===== src/rtl/rob_ctrl.sv =====
// rob_ctrl: reorder-buffer controller.
// Allocates entries in program order from a tail pointer and drives a one-hot
// select into the entry array. Broadcasts the head (commit) pointer and
// advances it when the head entry pulses its write-enable. Tracks occupancy
// and supports drain (stop allocating until empty) and flush.
//
// Ports:
//   clk, rst_n    clock; synchronous active-low reset
//   alloc_req     decode requests an entry
//   alloc_gnt     allocation accepted this cycle (combinational)
//   alloc_idx     granted entry index (current tail)
//   sel           one-hot entry select, zero when no grant
//   entry_wen     per-entry commit write-enable pulses
//   head          commit pointer
//   commit_valid  registered pulse: one entry retired
//   commit_idx    index of retired entry, valid with commit_valid
//   count         occupied entries, 0..DEPTH
//   full, empty   decoded from registered count
//   drain_req     stop allocating until empty
//   drain_done    high while halted after a drain
//   flush         discard all entries
//   order_err     sticky: write-enable seen at a non-head entry or while empty
module rob_ctrl #(
    parameter int DEPTH = 8,
    parameter int PTR_W = 3
) (
    input  logic             clk,
    input  logic             rst_n,
    input  logic             alloc_req,
    output logic             alloc_gnt,
    output logic [PTR_W-1:0] alloc_idx,
    output logic [DEPTH-1:0] sel,
    input  logic [DEPTH-1:0] entry_wen,
    output logic [PTR_W-1:0] head,
    output logic             commit_valid,
    output logic [PTR_W-1:0] commit_idx,
    output logic [PTR_W:0]   count,
    output logic             full,
    output logic             empty,
    input  logic             drain_req,
    output logic             drain_done,
    input  logic             flush,
    output logic             order_err
);

    localparam logic [PTR_W:0]   DEPTH_C = (PTR_W+1)'(DEPTH);
    localparam logic [PTR_W:0]   CNT_ONE = (PTR_W+1)'(1);
    localparam logic [PTR_W-1:0] PTR_ONE = PTR_W'(1);

    typedef enum logic [1:0] {RUN, DRAIN, HALT} state_t;

    state_t           state, state_nxt;
    logic [PTR_W-1:0] tail;
    logic             commit;
    logic             wen_bad;

    assign full      = (count == DEPTH_C);
    assign empty     = (count == '0);
    assign alloc_idx = tail;

    assign commit  = entry_wen[head] & ~empty;
    // Any enable away from head is out of order; any enable at all while
    // empty has no entry to retire.
    assign wen_bad = ((entry_wen & ~(DEPTH'(1) << head)) != '0) ||
                     ((entry_wen != '0) && empty);

    // State register
    always_ff @(posedge clk) begin
        if (!rst_n || flush) state <= RUN;
        else                 state <= state_nxt;
    end

    // Next-state logic
    always_comb begin
        state_nxt = state;
        case (state)
            RUN:     if (drain_req) state_nxt = DRAIN;
            // No grants in DRAIN, so a lone entry committing now empties us.
            DRAIN:   if (empty || (count == CNT_ONE && commit)) state_nxt = HALT;
            HALT:    if (!drain_req) state_nxt = RUN;
            default: state_nxt = RUN;
        endcase
    end

    // Output logic
    always_comb begin
        alloc_gnt  = 1'b0;
        drain_done = 1'b0;
        case (state)
            RUN:     alloc_gnt  = alloc_req & ~full & ~flush & rst_n;
            HALT:    drain_done = 1'b1;
            default: ;
        endcase
        sel = alloc_gnt ? (DEPTH'(1) << tail) : '0;
    end

    // Pointers, occupancy, commit pulse and error flag
    always_ff @(posedge clk) begin
        if (!rst_n) begin
            head         <= '0;
            tail         <= '0;
            count        <= '0;
            commit_valid <= 1'b0;
            commit_idx   <= '0;
            order_err    <= 1'b0;
        end else begin
            if (wen_bad) order_err <= 1'b1;
            if (flush) begin
                head         <= '0;
                tail         <= '0;
                count        <= '0;
                commit_valid <= 1'b0;
            end else begin
                commit_valid <= commit;
                if (commit) begin
                    commit_idx <= head;
                    head       <= head + PTR_ONE;
                end
                if (alloc_gnt) tail <= tail + PTR_ONE;
                if (alloc_gnt && !commit)      count <= count + CNT_ONE;
                else if (!alloc_gnt && commit) count <= count - CNT_ONE;
            end
        end
    end

endmodule


===== config.mk =====
export PLATFORM = asap7
export DESIGN_NAME = rob_ctrl
export DESIGN_NICKNAME = d
export VERILOG_FILES = /design/src/rtl/rob_ctrl.sv
export SDC_FILE = /design/constraint.sdc
export NUM_CORES = 1
export LEC_CHECK = 0
export BUFFER_PORTS_ARGS = -buffer_cell BUFx2_ASAP7_75t_R
export CORE_UTILIZATION = 57
export CORNER = BC
export DETAILED_ROUTE_END_ITERATION = 8
export GPL_ROUTABILITY_DRIVEN = 0
export GPL_TIMING_DRIVEN = 0
export HOLD_SLACK_MARGIN = 2.0
export PLACE_DENSITY = 0.86
export SYNTH_ARGS = -nofsm -noshare
export SYNTH_HDL_FRONTEND = slang
export SYNTH_SLANG_ARGS = --single-unit

===== constraint.sdc =====
# times in ps, capacitances in fF
create_clock -name clk -period 565 [get_ports clk]
set_input_delay 0 -clock clk [delete_from_list [all_inputs] [get_ports clk]]
set_output_delay 0 -clock clk [all_outputs]
set_load 10 [all_outputs]

Word-level counts from Yosys, hierarchy flattened
Cells that the tools add are included.
{"block": "totals", "mem_count": 0, "ram_bits": 0, "input_bits": 13, "rom_bits": 0, "latch_bits": 0, "reg_bits": 17, "wordCells": 60, "out_inout_bits": 27}
{"block": "op_classes", "bitwise": 10, "div_mod_pow": 0, "muxes": 11, "multipliers": 0, "n_reduce_logical": 18, "add_sub_neg": 4, "shift": 2, "magnitude_cmp": 1, "n_eq_ne": 7}
{"cell": "8-bit nonzero test", "count": 2}
{"cell": "1-bit by 3-bit << shifter with 8-bit output, first input constant", "count": 2}
{"cell": "8-bit bitwise AND", "count": 1}
{"cell": "4-bit 2-to-1 mux", "count": 2}
{"cell": "8-bit 2-to-1 mux", "count": 1}
{"cell": "8-bit inverter", "count": 1}
{"cell": "3-bit by 1-bit adder with 3-bit output, second input constant", "count": 2}
{"cell": "2-bit 2-to-1 mux", "count": 3}
{"cell": "2-bit != test, second input constant", "count": 3}
{"cell": "2-bit one-hot mux with 3 select lines", "count": 1}
{"cell": "4-bit by 1-bit adder with 4-bit output, second input constant", "count": 1}
{"cell": "1-bit bitwise AND", "count": 4}
{"cell": "4-bit by 1-bit == test with 1-bit output, second input constant", "count": 1}
{"cell": "4-bit == test, second input constant", "count": 1}
{"cell": "1-bit logical AND", "count": 4}
{"cell": "4-bit logical NOT", "count": 1}
{"cell": "3-bit by 4-bit < comparator with 1-bit output, second input constant", "count": 1}
{"cell": "1-bit inverter", "count": 4}
{"cell": "4-bit by 1-bit subtractor with 4-bit output, second input constant", "count": 1}
{"cell": "1-bit binary-select mux with 3-bit select", "count": 1}
{"cell": "1-bit logical NOT", "count": 3}
{"cell": "1-bit logical OR", "count": 3}
{"cell": "1-bit 2-to-1 mux", "count": 3}
{"cell": "3-bit AND reduction", "count": 1}
{"cell": "other kinds (6)", "count": 6}

Depth between registers and ports, before layout
Gate-level depths: netlist of the first run.
{"block": "depth", "word_depth": 10, "mapped_depth": 8, "ltp_nobuf": 7}

Worst setup path before layout of the first run
OpenSTA, ideal clock, no wires.
{"block": "synth_path", "path_type": "register to register", "startpoint": "register count[3]", "endpoint": "register head[0]", "arrival_time_ps": 224.0, "stages_incl_launch_ff": 7, "setup_ps": 15.0, "period_less_slack_ps": 239.1, "t_required_ps": 550.0, "slack_ps": 325.9, "path_buffers": 0, "path_cell_list": "DFFHQNx1 > INVx2 > NOR2x1 > AOI211x1 > AND2x2 > XNOR2x2 > AND2x2"}
{"block": "synth_via", "elab_chain_len": 3}
{"item": "from (decl)", "line_no": "37", "source": "output logic [PTR_W:0] count,"}
{"item": "from (signal assigned)", "line_no": "120", "source": "if (alloc_gnt && !commit) count <= count + CNT_ONE;"}
{"item": "from (signal assigned)", "line_no": "121", "source": "else if (!alloc_gnt && commit) count <= count - CNT_ONE;"}
{"item": "4-bit logical NOT", "line_no": "58", "source": "assign empty = (count == '0);"}
{"item": "named net empty", "line_no": "39", "source": "output logic empty,"}
{"item": "1-bit inverter", "line_no": "61", "source": "assign commit = entry_wen[head] & ~empty;"}
{"item": "1-bit bitwise AND", "line_no": "61"}
{"item": "to (signal assigned)", "line_no": "117", "source": "head <= head + PTR_ONE;"}
{"item": "to (decl)", "line_no": "34", "source": "output logic [PTR_W-1:0] head,"}
The timed path passes the listed nets, and every way through them passes these cells.
A chain may end at the register's enable or synchronous reset.

Worst setup path after layout of the first run
{"block": "layout_path", "startpoint": "register head[1]", "endpoint": "register count[3]"}
{"block": "layout_via", "elab_chain_len": 6, "elab_cells_between_ends": 8, "cone_classes": "mux (3); bitwise (1); reduce/logical (4)"}
{"item": "1-bit binary-select mux with 3-bit select (*)", "line_no": "61"}
{"item": "1-bit 2-to-1 mux (implied by the code) (*)", "line_no": "61"}
{"item": "1-bit bitwise AND (*)", "line_no": "61"}
{"item": "1-bit logical NOT", "line_no": "120"}
{"item": "1-bit logical AND", "line_no": "120"}
{"item": "4-bit 2-to-1 mux or 2-bit nonzero test (tied branches)"}
Every way passes the cells marked *; elsewhere a longest branch is shown, timed or not. The select of a mux whose other input is x is not followed.

==> flow_summary.toml, run 1 <==
[timing]
setup_violations = 0
fin_setup_tns_ps = 0
finalCriticalPeriod_ps = 225
slew_viol_final = 0
tightest_slew_ps = 76.4
rsz0062_at_grt = "no"
hold-worst-slack_ps = 4.86
period_share_pct = 39.9
clock_skew_ps = 2.15
setup_slack_ps = 340
max_freq_ghz = 4.44
hold_viol_final = 0
relSlewSlack_pct = 76.1

[die]
num_io_pins = 40
floorplan.rows = 20
initial_core_util_pct = 60.1
core_sq_um = 30.3
fp.dieH_um = 7.65
die_w_um = 7.65
dieArea_sq_um = 58.6

[logic_synthesis]
yosysTopAreaCell = "DFFHQNx1"
synth_area_sq_um = 18.2
syn-instance-count = 161
yosysSeqAreaShare_pct = 27.2
synth_seq_cells = 17
synth_area_leaders = "DFFHQNx1 27%, AND3x1 7.2%, INVx1 7.2%"
synth_top_area_share_pct = 27.2
ys_types = 31
async_flop_share_pct = 0
synthFlopType = "DFFHQNx1"
yosys_warnings = 1
synth_fp_nets = 174
synth_area_per_cell_sq_um = 0.113

[final_layout]
diodes = 0
fin_cells = 248
layout_commonest_cell = "BUFx2"
layout_common_cells = "52 x BUFx2, 30 x INVx1, 17 x DFFHQNx1, 15 x AND3x1, 11 x AND2x2"
final_layout_size_suffix_gt1_share_pct = 44.2
final_nets = 222
area_growth_pct = 25.2

[worst_setup_path]
cp.required_ps = 598
r2r-start = "head[1]$_SDFFE_PP0P_"
path_delay_family = "compound AO/OA/AOI/OAI gates"
r2r_slack_ps = 340
critPathBufInv = 2
worstSetupStartpointType = "flop"
cp-end-kind = "flop"
rr_worst_depth = 8
critPathArrivalTime_ps = 258
r2r_end = "count[3]$_SDFFE_PP0P_"
max_stage_delay_ps = 51
cp_max_fo = 10
crit_type = "flop to flop"
path_cells = "BUFx6f, BUFx12f, NAND2x2, OA21x2, AOI211x1, OA211x2, AO21x1, AO21x2"
crit_slowest_cell = "OA211x2"

[global_routing]
grt_max_degree = 11
gr-total-overflow = 0
grtUsagem4_pct = 3.32
grt_pass1_vias = 1585
gr-usage-m3_pct = 17.5
grt_pass1_wl_um = 633
gr-usage-m2_pct = 16.0
grt_util_all_layers_pct = 8.10
busiest_layer = "M3"

[min_path]
worstHoldEndpoint = "state[1]$_SDFFE_PP0P_"
min_path_cells = 4
hold_path.class = "primary input to flop"
worstHoldStart = "drain_req"

[clock_network]
clock_sinks = 17
cts_buffers = 3
clock-root-buffer = "BUFx2"
cts_tree = "built"
ctsHtreeMaxLevel = 1
path_clk_slew_ps = 22
clock_path_buffers = 2
clk_latency_ps = 32

[drt]
drc = 0
via_per_inst = 6.52
wl_m4_um = 49
wirelength_m2_um = 135
drtIter0Drc = 44
wl_per_cell_um = 1.59
vias = 1618
wl_um = 394
firstDrtPassIters = 2
wl_m3_um = 190
drtAntennaViolNets = 0

[placed_design]
post-place-ws_ps = 339
dpl.hpwl_um = 320
io_buffers = 38
placed_cells = 239

[power_and_ir_drop]
leakage_uw = 0.0153
p_per_area_nw_per_um2 = 8080
ir_drop_v = 0.00480

[outcome]
status = "finished, final reports clean"

[run]
drv_cap = 0
## stage by stage
| step | instance area [sq um] | utilization [%] | power, uW |
|---|---|---|---|
| finish | 22.8 | 75.2 | 184 |
| global route | 22.8 | 75.2 | 189 |
| CTS | 22.8 | 75.2 | 185 |
| floorplan | 18.2 | - | 144 |
| detailed placement | 22.2 | 73.1 | 162 |
| global placement | 22.2 | 73.1 | 160 |
## sequential cells by signal, summed over array words and instances, names as in the netlist
name / count
head: 3
state: 2
commit_valid: 1
order_err: 1
alloc_idx: 3
count: 4
commit_idx: 3
## kinds of logic (layout without fill, tap and decap cells)
group                     Yosys count  after routing  synth area share, %
and+or+nand+nor                    67             67                 34.6
xor gates and xnor gates            5              5                 4.40
AOI/OAI and AO/OA                  33             33                 21.7
buffers and inverters              39             86                 12.1
DFF                                17             17                 27.2
## metal layers
layer,share of wire (%),vias up
M1,-,651
M2,34,827
M3,48,118
M4,12,22
M5,4.8,0
M6,0,0
M7,0,-
## timing repair
action	CTS	global route
resized for setup	0	0
hold endpoints to repair	8	0
setup buffers	0	0
endpoints found under the setup margin	0	0
hold buffers	5	0
## cells in the mapped netlist (2+ instances only)
master / number
AND2x2: 11
AND3x1: 15
BUFx2: 5
NAND2x1: 8
OR4x1: 3
AO32x1: 3
DFFHQNx1: 17
OR2x2: 5
OA211x2: 6
NOR2x1: 4
INVx1: 30
OR5x1: 4
AND4x1: 7
OA21x2: 5
XNOR2x2: 5
INVx2: 2
AO21x1: 10
OR3x1: 6
AND5x1: 2
AOI211x1: 2
## worst reg2reg max path: stages (launching register included)
cell,delay [ps]
DFFHQNx1,40
BUFx6f,18
BUFx12f,15
NAND2x2,10
OA21x2,18
AOI211x1,39
OA211x2,52
AO21x1,17
AO21x2,17
## worst max path at each step
stage | startpoint | end | cells past startpoint
after floorplan | count[3]$_SDFFE_PP0P_ | head[0]$_SDFFE_PP0P_ | 6
after global placement | head[1]$_SDFFE_PP0P_ | count[3]$_SDFFE_PP0P_ | 8
after detailed placement | head[1]$_SDFFE_PP0P_ | count[3]$_SDFFE_PP0P_ | 8
after CTS | head[1]$_SDFFE_PP0P_ | count[3]$_SDFFE_PP0P_ | 8
after global routing | head[1]$_SDFFE_PP0P_ | count[3]$_SDFFE_PP0P_ | 8
final | head[1]$_SDFFE_PP0P_ | count[3]$_SDFFE_PP0P_ | 8
## where the power goes
part | total, uW | switching, uW | leakage (uW) | internal [uW]
clock network | 23.8 | 14.4 | 0.000174 | 9.47
logic | 101 | 63.8 | 0.0124 | 37.1
registers | 59.5 | 5.16 | 0.00278 | 54.4
total | 184 | 83.3 | 0.0153 | 101
## area by class of cell
type,count,area [sq um]
inverters,32,1.43
repair buffers,43,3.13
flip-flops and latches,17,4.96
multi-input cells,105,11.1
fillers,161,7.51
plain buffers,7,0.773
well taps,40,1.17
clock buffers,4,0.292
Note: power is estimated with default switching activity, not from simulation.
==> run 2: changes to the inputs <==
--- a/config.mk
+++ b/config.mk
@@ -6,13 +6,13 @@
 export NUM_CORES = 1
 export LEC_CHECK = 0
 export BUFFER_PORTS_ARGS = -buffer_cell BUFx2_ASAP7_75t_R
-export CORE_UTILIZATION = 57
+export CORE_UTILIZATION = 48
 export CORNER = BC
 export DETAILED_ROUTE_END_ITERATION = 8
 export GPL_ROUTABILITY_DRIVEN = 0
 export GPL_TIMING_DRIVEN = 0
 export HOLD_SLACK_MARGIN = 2.0
-export PLACE_DENSITY = 0.86
+export PLACE_DENSITY = 0.78
 export SYNTH_ARGS = -nofsm -noshare
 export SYNTH_HDL_FRONTEND = slang
 export SYNTH_SLANG_ARGS = --single-unit
==> constraint.sdc (replaced) <==
# times in ps, capacitances in fF
create_clock -name clk -period 200 [get_ports clk]
set_input_delay 0 -clock clk [delete_from_list [all_inputs] [get_ports clk]]
set_output_delay 0 -clock clk [all_outputs]
set_load 10 [all_outputs]
==> flow_summary.toml, run 2 (synthesis results as in run 1) <==
[worst_setup_path]
cp-end-kind = "flop"
rr_worst_depth = 9
max_stage_delay_ps = 40
critPathArrivalTime_ps = 225
cp.required_ps = 227
worstSetupStartpointType = "flop"
cp.depth = 9
crit_type = "flop to flop"
critPathBufInv = 3
crit_slowest_cell = "DFFHQNx1"
path_cells = "BUFx6f, BUFx12f, NAND2x2, OA21x2, AOI211x1, BUFx6f, AND2x2, XNOR2x2, AND2x2"
cp_max_fo = 7
path_delay_family = "buffers and inverters"

[final_layout]
area_growth_pct = 39.5
largest_reg_flops = 4
final_nets = 239
final_layout_size_suffix_gt1_share_pct = 54.7
regMostFlops = "count"
layout_commonest_cell = "BUFx2"
diodes = 0
fillers = 182
layout_common_cells = "43 x BUFx2, 27 x INVx1, 23 x BUFx3, 13 x DFFHQNx1, 12 x AND3x1"

[timing]
slew_viol_final = 0
rsz0062_at_grt = "yes"
period_share_pct = 98.7
hold-worst-slack_ps = 3.68
relSlewSlack_pct = 87.5
clock_skew_ps = 3.14
setup_violations = 0
tightest_slew_ps = 40.1
finalCriticalPeriod_ps = 197
hold_viol_final = 0
max_freq_ghz = 5.07

[die]
dieArea_sq_um = 66.6
floorplan.rows = 22
fp.dieH_um = 8.16
initial_core_util_pct = 50.3
die_w_um = 8.16
core_sq_um = 36.2
num_io_pins = 40

[clock_network]
clock_path_buffers = 2
cts_buffers = 3
clock_sinks = 17
clock-root-buffer = "BUFx2"
clk_latency_ps = 34
path_clk_slew_ps = 23
ctsHtreeMaxLevel = 1
cts_tree = "built"

[global_routing]
grt_pass1_wl_um = 679
grt_util_all_layers_pct = 7.75
grt_pass1_vias = 1617
grt_max_degree = 11
gr-total-overflow = 0

[drt]
via_per_inst = 6.44
wl_per_cell_um = 1.63
wirelength_m2_um = 144
wl_m4_um = 60
drtIter0Drc = 29
firstDrtPassIters = 2
wl_m3_um = 208
drtAntennaViolNets = 0
drc = 0
wl_um = 439
vias = 1733

[min_path]
hold_path.class = "primary input to flop"
min_path_cells = 4

[placed_design]
dpl.hpwl_um = 309
io_buffers = 38

[run]
drv_cap = 0

[power_and_ir_drop]
p_per_area_nw_per_um2 = 22900
ir_drop_v = 0.00617
leakage_uw = 0.0192
total_power_uw = 581

[outcome]
status = "finished, final reports clean"
[run 2: cell types whose count changed in the layout (fill, tap and decap cells not counted), moves of 3 or more]
| cell | delta |
|---|---|
| BUFx3 | +23 |
| INVx1 | -3 |
| INVx3 | +3 |
| BUFx2 | -9 |
| DFFHQNx2 | +4 |
| AND3x1 | -3 |
| DFFHQNx1 | -4 |
[run 2: path summary, 6_finish.rpt]
check	from	to	slack [ps]
min	drain_req	state[1]$_SDFFE_PP0P_	4
max reg2reg	head[1]$_SDFFE_PP0P_	count[0]$_SDFFE_PP0P_	3
min reg2reg	state[1]$_SDFFE_PP0P_	state[0]$_SDFFE_PP0P_	42
max	head[1]$_SDFFE_PP0P_	count[0]$_SDFFE_PP0P_	3
[run 2: worst register-to-register path, stage by stage, from the launching register on]
cell      delay, ps
DFFHQNx1         40
BUFx6f           18
BUFx12f          16
NAND2x2           7
OA21x2           18
AOI211x1         19
BUFx6f           20
AND2x2           19
XNOR2x2          21
AND2x2           14
[run 2: report_power, final]
part / internal (uW) / switching (uW) / total [uW]
clock network: 26.8 / 42.1 / 68.9
registers: 155 / 15.1 / 170
logic: 143 / 199 / 342
[run 2: through the flow]
| stage | worst slack [ps] | area (sq um) | std cells | utilization, % | setup TNS (ps) |
|---|---|---|---|---|---|
| 6_report | 2.57 | 25.4 | 269 | 70.2 | 0 |
| 3_3_place_gp | -19.4 | 22.7 | 243 | 62.7 | -114 |
| 2_1_floorplan | -9.07 | 18.7 | 161 | - | -53.1 |
| 4_1_cts | 0.634 | 23.9 | 255 | 65.9 | 0 |
| 5_1_grt | -2.43 | 25.4 | 269 | 70.2 | -8.40 |
| 3_5_place_dp | -22.3 | 22.7 | 243 | 62.7 | -134 |
[run 2: repair_timing]
action / CTS / global route
hold buffers: 5 / 0
gates resized for setup: 7 / 9
cloned: 0 / 1
endpoints found under the setup margin: 19 / 11
pin swaps: 0 / 5
setup buffers: 4 / 13
hold endpoints to repair: 8 / 0
[run 2: final cells by class]
cell class / count / area (sq um) / share of cell area [%]
tap: 44 / 1.28 / 5.05
clock buffer: 4 / 0.292 / 1.15
sequential: 17 / 5.02 / 19.7
buffer: 6 / 0.714 / 2.81
timing repair buffer: 61 / 4.96 / 19.5
inverter: 32 / 1.55 / 6.08
multi-input combinational: 105 / 11.6 / 45.7
[run 2: metal layers]
metal  vias up  GRT usage [%]  part of all wire [%]
M7           -              0                     0
M6           0              0                     0
M5           0           3.25                   5.7
M4          28           3.03                    14
M3         142           15.6                    47
M2         878           16.0                    33
M1         685              -                     -
==> run 3: changes to the inputs <==
--- a/config.mk
+++ b/config.mk
@@ -8,11 +8,13 @@
 export BUFFER_PORTS_ARGS = -buffer_cell BUFx2_ASAP7_75t_R
 export CORE_UTILIZATION = 48
 export CORNER = BC
+export CTS_BUF_LIST = BUFx4_ASAP7_75t_R BUFx8_ASAP7_75t_R BUFx16f_ASAP7_75t_R
 export DETAILED_ROUTE_END_ITERATION = 8
 export GPL_ROUTABILITY_DRIVEN = 0
 export GPL_TIMING_DRIVEN = 0
 export HOLD_SLACK_MARGIN = 2.0
 export PLACE_DENSITY = 0.78
+export RECOVER_POWER = 50
 export SYNTH_ARGS = -nofsm -noshare
 export SYNTH_HDL_FRONTEND = slang
 export SYNTH_SLANG_ARGS = --single-unit
==> flow_summary.toml, run 3 (synthesis results as in run 1) <==
[die]
initial_core_util_pct = 50.3
floorplan.rows = 22
fp.dieH_um = 8.16
num_io_pins = 40
die_w_um = 8.16
dieArea_sq_um = 66.6
core_sq_um = 36.2

[final_layout]
multiInputGateArea_sq_um = 11.6
layout_common_cells = "40 x BUFx2, 28 x INVx1, 23 x BUFx3, 13 x DFFHQNx1, 12 x AND3x1"
final_nets = 244
regArea_sq_um = 5.02
diodes = 0
area_growth_pct = 43.8
final_layout_size_suffix_gt1_share_pct = 55.7
regMostFlops = "count"
design_area_sq_um = 26.2
fillers = 180
largest_reg_flops = 4
layout_commonest_cell = "BUFx2"

[timing]
finalCriticalPeriod_ps = 202
slew_viol_final = 0
max_freq_ghz = 4.96
period_share_pct = 101
setup_violations = 2
tightest_slew_ps = 38.1
rsz0062_at_grt = "yes"
hold-worst-slack_ps = 6.61
hold_viol_final = 0
clock_skew_ps = 1.45
setup_slack_ps = -1.79
relSlewSlack_pct = 88.1

[outcome]
status = "finished with violations"
violations = "negative setup slack"

[worst_setup_path]
critPathArrivalTime_ps = 238
r2r-start = "head[1]$_SDFFE_PP0P_"
cp-end-kind = "flop"
rr_worst_depth = 8
r2r_slack_ps = -2
crit_type = "flop to flop"
cp_max_fo = 8
worstSetupStartpointType = "flop"
cp.required_ps = 236
r2r_end = "count[3]$_SDFFE_PP0P_"

[drt]
wirelength_m2_um = 148
drtAntennaViolNets = 0
wl_m3_um = 210
via_per_inst = 6.27
drc = 0
wl_um = 432
wl_m4_um = 49
wl_per_cell_um = 1.58
vias = 1719
firstDrtPassIters = 3
drtIter0Drc = 16

[min_path]
hold_path.class = "primary input to flop"
min_path_cells = 4
worstHoldStart = "rst_n"
worstHoldEndpoint = "order_err$_SDFFE_PN0P_"

[global_routing]
gr-total-overflow = 0
grt_pass1_vias = 1628
grt_max_degree = 11
grt_util_all_layers_pct = 7.87
grt_pass1_wl_um = 691

[clock_network]
clock_path_buffers = 2
ctsHtreeMaxLevel = 1
clock-root-buffer = "BUFx4"
cts_buffers = 3
clk_latency_ps = 38
path_clk_slew_ps = 15
cts_tree = "built"
clock_sinks = 17

[placed_design]
placed_area_sq_um = 22.7
dpl.hpwl_um = 309
io_buffers = 38

[run]
drv_cap = 0

[power_and_ir_drop]
ir_drop_v = 0.00756
p_per_area_nw_per_um2 = 23000
leakage_uw = 0.0201
[run 3: changes by cell type in the layout (fill, tap and decap cells not counted), sizes merged]
cell | before | now
BUF | 71 | 76
[run 3: cell type report]
class | instances | share of cell area, %
plain buffers | 6 | 2.73
inverters | 32 | 5.79
multi-input cells | 105 | 44.4
clock buffers | 4 | 1.56
repair buffers | 66 | 21.5
flip-flops and latches | 17 | 19.1
well taps | 44 | 4.90
[run 3: power breakdown]
group          internal [uW]  switching [uW]
combinational            147             198
sequential               156            13.2
clock                   47.8            40.9
[run 3: worst max path at each step]
stage | from | to | cells past startpoint
2_1_floorplan | count[1]$_SDFFE_PP0P_ | commit_idx[0]$_SDFFE_PN0P_ | 6
3_3_place_gp | head[1]$_SDFFE_PP0P_ | count[3]$_SDFFE_PP0P_ | 8
3_5_place_dp | head[1]$_SDFFE_PP0P_ | count[3]$_SDFFE_PP0P_ | 8
4_1_cts | count[2]$_SDFFE_PP0P_ | sel[3] | 5
5_1_grt | head[1]$_SDFFE_PP0P_ | count[1]$_SDFFE_PP0P_ | 9
6_report | head[1]$_SDFFE_PP0P_ | count[3]$_SDFFE_PP0P_ | 8
[run 3: critical path: stages, from the launching register on]
cell,delay [ps]
DFFHQNx1,40
BUFx6f,17
BUFx3,14
INVx3,5
AO21x1,18
AO221x2,37
OA211x2,35
AO21x1,17
AO21x2,16
[run 3: layer usage]
metal	part of all wire [%]	GRT usage (%)
M2	34	16.6
M4	11	3.03
M7	0	0
M6	0	0
M5	5.3	3.05
M3	49	15.7
[run 3: what timing repair did]
| action | CTS | global route |
|---|---|---|
| gates resized for setup | 9 | 20 |
| endpoints found under the setup margin | 19 | 16 |
| hold buffers | 6 | 0 |
| pin swaps | 4 | 6 |
| setup buffers | 10 | 12 |
| hold endpoints to repair | 9 | 0 |
[run 3: stage by stage]
step / utilization (%) / setup TNS, ps / power (uW) / setup slack [ps] / cells
floorplan: - / -53.1 / 419 / -9.07 / 161
global placement: 62.7 / -114 / 468 / -19.4 / 243
detailed placement: 62.7 / -134 / 470 / -22.3 / 243
CTS: 67.8 / -1.69 / 581 / -1.69 / 262
global route: 72.3 / -27.7 / 619 / -6.95 / 274
finish: 72.3 / -2.06 / 602 / -1.79 / 274
